File: config.mk
export PLATFORM = asap7
export DESIGN_NAME = pulse_width_meter
export DESIGN_NICKNAME = d
export VERILOG_FILES = /design/src/rtl/pwm_meas_pkg.sv /design/src/rtl/sat_counter.sv /design/src/rtl/pulse_width_meter.sv
export SDC_FILE = /design/constraint.sdc
export NUM_CORES = 1
export LEC_CHECK = 0
export CORE_ASPECT_RATIO = 1.5
export CORE_MARGIN = 1.2
export CORE_UTILIZATION = 30
export CORNER = BC
export DETAILED_ROUTE_END_ITERATION = 6
export DONT_BUFFER_PORTS = 1
export PLACE_DENSITY_LB_ADDON = 0.3
export SKIP_CTS_REPAIR_TIMING = 1
export SYNTH_ARGS = -nofsm -noshare
export SYNTH_HDL_FRONTEND = slang
export SYNTH_SLANG_ARGS = --single-unit
File: constraint.sdc
# times in ps, capacitances in fF
create_clock -name clk_fast -period 225 [get_ports clk_fast]
set_input_delay 11.25 -clock clk_fast [delete_from_list [all_inputs] [get_ports clk_fast]]
set_output_delay 11.25 -clock clk_fast [all_outputs]
set_load 5 [all_outputs]
File: src/rtl/pwm_meas_pkg.sv
// rtl/pwm_meas_pkg.sv - shared state type and sizing constants for pulse_width_meter
package pwm_meas_pkg;

  typedef enum logic [1:0] {
    IDLE    = 2'b00,
    MEASURE = 2'b01,
    HOLD    = 2'b10
  } pwm_state_t;

  localparam int PWM_CNT_W_DEF = 16;
  localparam int PWM_DROP_W    = 8;

endpackage

File: src/rtl/sat_counter.sv
// rtl/sat_counter.sv - unsigned counter with clear, load-one and saturating increment
module sat_counter #(
  parameter int W = 8
) (
  input  logic         clk,
  input  logic         rst_n,
  input  logic         clr,
  input  logic         load1,
  input  logic         inc,
  output logic [W-1:0] value,
  output logic         at_max
);

  assign at_max = &value;

  // clear beats load beats increment; increment stalls at all-ones
  always_ff @(posedge clk or negedge rst_n) begin
    if (!rst_n) begin
      value <= '0;
    end else if (clr) begin
      value <= '0;
    end else if (load1) begin
      value <= W'(1);
    end else if (inc && !at_max) begin
      value <= value + W'(1);
    end
  end

endmodule

File: src/rtl/pulse_width_meter.sv
// rtl/pulse_width_meter.sv - measures high periods from rise/fall strobes, valid/ready result
// Optional drop counter enabled by PWM_DROP_CNT_EN.
module pulse_width_meter
  import pwm_meas_pkg::*;
#(
  parameter int CNT_W = PWM_CNT_W_DEF
) (
  input  logic             clk_fast,
  input  logic             rst_n,
  input  logic             rise_pulse,
  input  logic             fall_pulse,
  input  logic             meas_ready,
  output logic             meas_valid,
  output logic [CNT_W-1:0] meas_width,
  output logic             meas_sat,
  output logic             busy
`ifdef PWM_DROP_CNT_EN
  ,
  output logic [PWM_DROP_W-1:0] drop_cnt
`endif
);

  pwm_state_t       state;
  logic [CNT_W-1:0] cnt;
  logic             cnt_max;
  logic             sat_q;
  logic             cnt_load;
  logic             cnt_inc;
  logic             cnt_clr;

  // a handshake with a coincident rise restarts immediately, no dead cycle
  assign cnt_load = ((state == IDLE) && rise_pulse && !fall_pulse) ||
                    ((state == HOLD) && meas_ready && rise_pulse);
  assign cnt_inc  = (state == MEASURE) && !fall_pulse;
  assign cnt_clr  = (state == HOLD) && meas_ready && !rise_pulse;

  sat_counter #(.W(CNT_W)) u_width_cnt (
    .clk    (clk_fast),
    .rst_n  (rst_n),
    .clr    (cnt_clr),
    .load1  (cnt_load),
    .inc    (cnt_inc),
    .value  (cnt),
    .at_max (cnt_max)
  );

  always_ff @(posedge clk_fast or negedge rst_n) begin
    if (!rst_n) begin
      state      <= IDLE;
      sat_q      <= 1'b0;
      meas_width <= '0;
      meas_sat   <= 1'b0;
    end else begin
      case (state)
        IDLE: begin
          if (rise_pulse && !fall_pulse) begin
            state <= MEASURE;
            sat_q <= 1'b0;
          end
        end
        MEASURE: begin
          if (fall_pulse) begin
            meas_width <= cnt;
            meas_sat   <= sat_q;
            state      <= HOLD;
          end else if (cnt_max) begin
            sat_q <= 1'b1;
          end
        end
        HOLD: begin
          if (meas_ready) begin
            if (rise_pulse) begin
              state <= MEASURE;
              sat_q <= 1'b0;
            end else begin
              state <= IDLE;
            end
          end
        end
        default: state <= IDLE;
      endcase
    end
  end

  assign meas_valid = (state == HOLD);
  assign busy       = (state != IDLE);

`ifdef PWM_DROP_CNT_EN
  logic drop_evt;
  logic drop_max;

  assign drop_evt = (state == HOLD) && !meas_ready && rise_pulse;

  sat_counter #(.W(PWM_DROP_W)) u_drop_cnt (
    .clk    (clk_fast),
    .rst_n  (rst_n),
    .clr    (1'b0),
    .load1  (1'b0),
    .inc    (drop_evt && !drop_max),
    .value  (drop_cnt),
    .at_max (drop_max)
  );
`endif

endmodule

### Word-level counts from Yosys, hierarchy flattened

Index checks and enable logic that the tools add are counted.

* add/sub/neg operators: 1
* equal/unequal tests: 8
* multiplexer cells: 14
* reduce and logical (&&, ||, !) cells: 20

Operators by type and width (number)
* two-way mux 16 bit: 3
* adder 16 x 1 -> 16 bit, second input constant: 1
* AND reduction 16 bit: 1
* logical AND 1 bit: 8
* inequality test 2 bit, second input constant: 4
* two-way mux 1 bit: 6
* two-way mux 2 bit: 3
* case mux 2 bit (3 select lines): 1
* AND reduction 6 bit: 1
* nonzero test 3 bit: 2
* inequality test 2 x 1 -> 1 bit, second input constant: 2
* zero test 1 bit: 3
* case mux 1 bit (3 select lines): 1
* AND reduction 3 bit: 1
* == test 2 x 1 -> 1 bit, second input constant: 1
* == test 2 bit, second input constant: 1
* zero test 2 bit: 1
* AND reduction 2 bit: 1
* nonzero test 2 bit: 1
* logical OR 1 bit: 1

* flip-flop bits (word level): 36
* input port bits: 5
* word-level logic and storage cells: 48

### Logic depth before layout (Yosys ltp)

Gate-level depths: netlist (run 1).

* word-level depth: 6
* mapped depth: 7

### By module

A second synthesis (run 1) with hierarchy kept.

* cell total of the unflattened synthesis: 214
* area, all modules: 29.991 µm²

Modules (own cells, without submodules)
* sat_counter: instances 1, cells each 114, area each 15.980 µm²
* pulse_width_meter: instances 1, cells each 100, area each 14.011 µm²

### Least setup slack after synthesis (run 1)

Ideal clock, no wire load.

* path kind: flip-flop to flip-flop
* from: reg u_width_cnt.value[0]
* to: reg u_width_cnt.value[14]
* library setup time: 14.6 ps
* arrival time: 205.1 ps
* required time: 210.4 ps
* slack: 5.3 ps
* stages on the path, launching flop included: 6
* path buffers: 0
* cell sequence: DFFASRHQNx1 OR4x2 OR4x2 OR5x1 XOR2x2 AND2x2

* word-level cells in the longest chain between the ends: 4

RTL lines
* from (decl): RTL line sat_counter.sv:10 `output logic [W-1:0] value,`
* from (signal assigned): RTL line sat_counter.sv:25 `value <= value + W'(1);`
* adder 16 x 1 -> 16 bit / AND reduction 16 bit (equally long branches): RTL line sat_counter.sv:25, sat_counter.sv:14
* two-way mux 16 bit / zero test 1 bit (equally long branches): RTL line sat_counter.sv:24 `end else if (inc && !at_max) begin`
* two-way mux 16 bit / logical AND 1 bit (equally long branches): RTL line sat_counter.sv:22, sat_counter.sv:24
* two-way mux 16 bit / nonzero test 3 bit (equally long branches)

Several ways; a longest one is shown, not always the timed one. The select of a mux whose other input is x is not followed.
A chain may end at the register's enable or synchronous reset.

### Final worst setup path (run 1)

* from: reg u_width_cnt.value[2]
* to: reg u_width_cnt.value[4]

The elaborated chain is that of the path after synthesis.

==> results of run 1 <==
## worst paths after layout
path | cells past startpoint | end | slack [ps]
min in group clk_fast | 3 | state[0] | 2
min reg2reg | 2 | meas_sat | 48
max in group asynchronous | 2 | meas_width[6] | 199
max reg2reg | 5 | u_width_cnt.value[4] | 6
max | 5 | u_width_cnt.value[4] | 6
min | 2 | meas_width[0] | -0.5
## power breakdown
group | internal (mW) | switching (mW) | leakage (nW)
Clock | 0.0888 | 0.0775 | 0.652
Sequential | 0.281 | 0.0220 | 3.96
Combinational | 0.102 | 0.202 | 11.7
Total | 0.472 | 0.301 | 16.3
## stage by stage
step | area, um^2 | instances | utilization [%] | worst slack (ps)
after detailed placement | 31.8 | 313 | 36.5 | 8.27
final | 33.2 | 329 | 38.2 | 5.60
after global routing | 33.2 | 329 | 38.2 | 1.47
after CTS | 32.6 | 320 | 37.5 | 6.04
after global placement | 31.8 | 313 | 36.5 | 11.0
after floorplan | 28.6 | 222 | - | 5.29
## cells in the mapped netlist (2+ instances only)
master and n:
DFFASRHQNx1 36, INVx1 30, NAND2x1 23, OA21x2 22, OR3x1 9, BUFx2 8, OAI21x1 7, AND2x2 6
AND3x1 6, AO21x1 6, AND4x1 3, AOI21x1 3, NOR2x1 3, XNOR2x2 3, BUFx6f 2, OA211x2 2
OR2x2 2, OR4x1 2, OR4x2 2, OR5x1 2, XOR2x2 2
## cells by family (layout without fill, tap and decap cells)
kind of cell / Yosys count / after routing
XOR/XNOR: 5 / 5
AO/OA/AOI/OAI: 43 / 43
AND/OR/NAND/NOR: 62 / 62
flip-flops: 36 / 36
other: 1 / 36
buffers and inverters: 40 / 63
## cell type report
type	instances	area, um^2	share of cell area, %
clock buffer	7	0.816	2.46
inverter	30	1.31	3.95
sequential	36	13.6	41.1
timing repair buffer	26	2.20	6.63
multi-input combinational	110	11.2	33.8
tap	84	2.45	7.37
tie	36	1.57	4.74
## registers in the layout (all words and copies together) (netlist names)
| register | cells |
|---|---|
| state | 2 |
| u_width_cnt.value | 16 |
| meas_sat | 1 |
| meas_width | 16 |
| sat_q | 1 |
## critical path: stages, from the launching register on
cell and delay [ps]:
DFFASRHQNx1 44, OR4x2 41, OR5x1 54, NAND2x2 31
OA21x2 22, OA21x2 14
## routing by layer
layer	routed length, um	track usage, %	share of wire, %	up-vias
M7	0	0	0	-
M6	0	0	0	0
M5	19	1.80	4.0	0
M4	28	1.42	5.8	17
M3	250	9.49	52	59
M2	183	8.83	38	993
M1	-	-	-	686
## cell usage in the layout, fill, tap and decap left out, drive strengths merged
cell type | Yosys | final
INV | 30 | 30
OR2 | 3 | 3
AO33 | 1 | 1
AND3 | 6 | 6
AO21 | 6 | 6
NOR2 | 3 | 3
AND2 | 6 | 6
AOI21 | 3 | 3
NAND2 | 24 | 24
OR4 | 4 | 4
NOR3 | 1 | 1
OA21 | 22 | 22
OA211 | 2 | 2
NAND3 | 1 | 1
XNOR2 | 3 | 3
OAI22 | 1 | 1
TIEHI | 1 | 36
AO32 | 1 | 1
XOR2 | 2 | 2
AND4 | 3 | 3
OR5 | 2 | 2
OR3 | 9 | 9
DFFASRHQN | 36 | 36
BUF | 10 | 33
OAI21 | 7 | 7
==> metrics.md, run 1 <==
| Metric | Value |
|---|---|
| Ant. Diodes | 0 |
| # nets final | 250 |
| Failing checks | negative hold slack |
| Critical path origin | u_width_cnt.value[2] |
| Largest net degree at the start of global routing | 37 |
| I/O Buffers | 0 |
| Worst Path Arrival | 247 ps |
| Top-area cell type share of the netlist area | 50.3% |
| Worst Setup End Kind | flip-flop |
| Ys async rst share | 100% |
| H-tree depth | 2 |
| Compound-Gate Fraction of Synth Area | 16.9% |
| Final setup fails | 0 |
| Vias in the first global route | 1619 |
| Num ports | 24 |
| Tcrit/Tclk final | 97.5% |
| Total negative slack | 0 ps |
| Total Routed Length | 481 um |
| Count of pins over their slew limit | 0 |
| Avg Vias per Cell | 5.33 |
| Syn avg cell area | 0.145 um^2 |
| Worst endpoint required time | 253 ps |
| Gate Count Post-Synth | 187 |
| Initial core utilization | 31.2% |
| Power Density | 23300 nW/um^2 |
| Worst-Margin Slew | 118 ps |
| Share of cells above drive strength 1 | 30.6% |
| Reg2reg start | u_width_cnt.value[2] |
| Routability cong. | 0.517 |
| Min Hold Slack | -0.503 ps |
| CTS root buffer | BUFx4 |
| Status | finished with violations |
| Post-synthesis xor/xnor area fraction | 2.96% |
| Die Area | 143 um^2 |
| DP HPWL | 350 um |
| Area Growth Syn to Fin | 22.6% |
| Synthesized flop and latch total | 36 |
| Max Cap Viol | 0 |
| Min Tclk post-route | 219 ps |
| Clock buffers created by TritonCTS | 5 |
| Worst Path Class, Setup | flip-flop to flip-flop |
| Placeable Area | 87.0 um^2 |
| Row Count | 42 |
| Total leakage power | 16.3 nW |
| 1st-iter DRT viols | 35 |
| Post-synth top area cell | DFFASRHQNx1 |
| Largest family of logic cells by synthesized area | simple AND/OR/NAND/NOR gates |
| Sequential cell area fraction in the yosys report | 50.3% |
| Grt total ovfl | 0 |
| Ys Warns | 1 |
| Number of routed nets with antenna violations | 0 |
| Max clock buf depth | 2 |
| Avg WL per Cell | 1.46 um |
| Primary FF master, synth | DFFASRHQNx1 |
| Synth area leaders | DFFASRHQNx1 (50%), OA21x2 (8.3%), NAND2x1 (7.4%), INVx1 (4.8%), OAI21x1 (3.0%) |
| Headroom to the max-slew limit | 63.0% |
| Fin. Hold Viols | 1 |
| Residual DRC | 0 |
| First-pass GRT wire length | 790 um |
| Sink Count | 36 |
| Layout fillers | 458 |
| CP max FO | 9 |
| Vias | 1755 |
| Post-synth cell types | 29 |
| Die height | 14.0 um |
| Post-Syn Area | 27.1 um^2 |
| Die Wd | 10.2 um |
| CTS tree | done |
| Fin Clk Skew | 1.94 ps |
| VDD IR max | 5250 uV |
| Startpoint types | flip-flop |
| RSZ-0062 raised after global routing | no |
| Clock slew at reported path FFs | 16 ps |
| Simple-Gate Fraction of Synth Area | 21.6% |
| Total power | 0.773 mW |
| DRT Pass-1 Iters | 2 |
| Adder-Cell Fraction of Synth Area | 0% |
| Clock Latency Late Sink | 41 ps |
| GRT Resource Usage Total | 4.44% |
| Fmax | 4560 MHz |
| Hold Path Class | input port to asynchronous set/reset pin |
No activity file was read; power rests on OpenSTA's default activity.
==> inputs of run 2 (changes only) <==
- SETUP_SLACK_MARGIN: not set -> 15.0
==> run 2 against run 1 <==
Net effect:
- largest cell class unchanged
- clock skew rose by 0.29 ps
- clock power is 29% higher
- via count hardly changed
- the flow now finishes without violations
- maximum frequency increased by 5.8%
- highest routed layer unchanged
- largest power group unchanged
- first-iteration DRC count decreased by 46%
==> metrics.md, run 2 (synthesized netlist as in run 1, its figures left out) <==
| Metric | Value |
|---|---|
| Share of cells above drive strength 1 | 32.0% (+1.4 points) |
| I/O Buffers | 0 (unchanged) |
| Die Wd | 10.2 um (unchanged) |
| Die height | 14.0 um (unchanged) |
| Reg2reg start | u_width_cnt.value[11] |
| Total Routed Length | 469 um (-2.5%) |
| Vias in the first global route | 1626 (+0.43%) |
| Count of pins over their slew limit | 0 (unchanged) |
| Regs by FF count | meas_width x16, u_width_cnt.value x16, state x2 |
| Clock Latency Late Sink | 42 ps (about the same) |
| Row Count | 42 (unchanged) |
| Worst Path Arrival | 236 ps (-11 ps) |
| Grt total ovfl | 0 (unchanged) |
| RSZ-0062 raised after global routing | yes |
| 1st-iter DRT viols | 19 (-46%) |
| Avg WL per Cell | 1.42 um (-3.1%) |
| Num ports | 24 (unchanged) |
| Routability cong. | 0.513 (-0.75%) |
| WL M3 | 244 um (-2.4%) |
| Worst Setup End Kind | flip-flop |
| CP max FO | 8 (-1) |
| Worst endpoint required time | 254 ps (about the same) |
| Clock slew at reported path FFs | 16 ps (about the same) |
| Total negative slack | 0 ps (unchanged) |
| Initial core utilization | 31.2% (unchanged) |
| Largest net degree at the start of global routing | 37 (unchanged) |
| CTS root buffer | BUFx4 |
| Fmax | 4820 MHz (+5.8%) |
| Avg Vias per Cell | 5.31 (-0.55%) |
| H-tree depth | 2 (unchanged) |
| Vias | 1756 (+0.057%) |
| Total leakage power | 16.7 nW (+2.5%) |
| Reg2Reg Setup Slack | 18 ps (+12 ps) |
| Area Growth Syn to Fin | 24.2% |
| Total power | 0.821 mW (+6.2%) |
| Commonest cells after routing, fill and taps aside | DFFASRHQNx1 (36), TIEHIx1 (36), INVx1 (29), NAND2x1 (23), OA21x2 (22) |
| Max Cap Viol | 0 (unchanged) |
| Headroom to the max-slew limit | 63.4% (+0.39 points) |
| Critical path origin | u_width_cnt.value[11] |
| Power Density | 24400 nW/um^2 (+4.8%) |
| # nets final | 251 (+0.40%) |
| Worst Path Class, Setup | flip-flop to flip-flop |
| Residual DRC | 0 (unchanged) |
| Reg2Reg Depth | 5 (unchanged) |
| Fin Clk Skew | 2.24 ps (+0.295 ps) |
| DP Area | 31.5 um^2 (-0.83%) |
| CP Capture Point | u_width_cnt.value[15] |
| Startpoint types | flip-flop |
| GRT Resource Usage Total | 4.33% (-0.10 points) |
| CTS tree | done |
| Max clock buf depth | 2 (unchanged) |
| Final instance area | 33.7 um^2 (+1.3%) |
| DRT Pass-1 Iters | 4 (+2) |
| Status | completed |
| Number of routed nets with antenna violations | 0 (unchanged) |
| Reg2Reg Capture Point | u_width_cnt.value[15] |
| Sink Count | 36 (unchanged) |
| Wl on M2 | 169 um (-7.7%) |
| Placeable Area | 87.0 um^2 (unchanged) |
| VDD IR max | 4270 uV (-19%) |
| First-pass GRT wire length | 772 um (-2.3%) |
| Worst-Margin Slew | 117 ps (-1.24 ps) |
| Clock buffers created by TritonCTS | 5 (unchanged) |
| Min Tclk post-route | 207 ps (-12.1 ps) |
| Min Hold Slack | 0.825 ps (+1.33 ps) |
| Final Util | 38.7% (+0.50 points) |
| Fin. Hold Viols | 0 (-1) |
| Final setup fails | 0 (unchanged) |
| DP HPWL | 343 um (-1.9%) |
| Ant. Diodes | 0 (unchanged) |
| Tcrit/Tclk final | 92.1% (-5.4 points) |
| M4 wire length | 33 um (+18%) |
| Layout fillers | 460 (+0.44%) |
| Hold Path Class | input port to asynchronous set/reset pin |
| Die Area | 143 um^2 (unchanged) |
run 2: cell count changes in the layout (fill, tap and decap cells not counted):
cell | before | now
OR5x2 | 0 | 1
INVx2 | 0 | 1
INVx1 | 30 | 29
BUFx8 | 0 | 1
BUFx12 | 1 | 2
OR5x1 | 2 | 1
run 2: how the worst min path moves through the flow:
stage / from / endpoint / slack [ps] / cells past startpoint
2_1_floorplan: rst_n / meas_sat / -6 / 0
5_1_grt: rise_pulse / state[0] / 0.3 / 3
6_report: rst_n / meas_width[7] / 0.8 / 2
3_5_place_dp: rst_n / meas_width[8] / -5 / 0
4_1_cts: rst_n / meas_width[8] / -51 / 0
3_3_place_gp: rst_n / meas_width[8] / -5 / 0
run 2: critical path, cell delays in order, from the launching register on:
cell and delay (ps):
DFFASRHQNx1 52, OR3x1 27, OR5x2 55, NAND2x2 24, AO21x1 17, AO32x1 18
run 2: per-stage QoR:
| step | setup slack (ps) | instances |
|---|---|---|
| finish | 17.7 | 331 |
| CTS | 6.38 | 318 |
| global placement | 10.9 | 310 |
| detailed placement | 9.60 | 310 |
| floorplan | 9.83 | 222 |
| global route | 14.0 | 331 |
run 2: final cells by class:
type | count | area, um^2 | share of cell area [%]
sequential | 36 | 13.6 | 40.5
multi-input combinational | 110 | 11.2 | 33.4
tap | 84 | 2.45 | 7.28
timing repair buffer | 27 | 2.27 | 6.76
tie | 36 | 1.57 | 4.68
inverter | 30 | 1.33 | 3.94
clock buffer | 8 | 1.15 | 3.42
run 2: metal layers:
layer  part of all wire (%)  vias up  track usage, %
M7                        0        -               0
M6                        0        0               0
M5                      4.7        0            2.06
M4                      7.0       24            1.48
M3                       52       65            8.96
M2                       36      978            8.66
M1                        -      689               -
run 2: power by group:
| group | switching, mW | leakage [nW] | internal [mW] |
|---|---|---|---|
| sequential | 0.0224 | 3.96 | 0.281 |
| combinational | 0.201 | 11.8 | 0.103 |
| clock | 0.0817 | 0.989 | 0.133 |
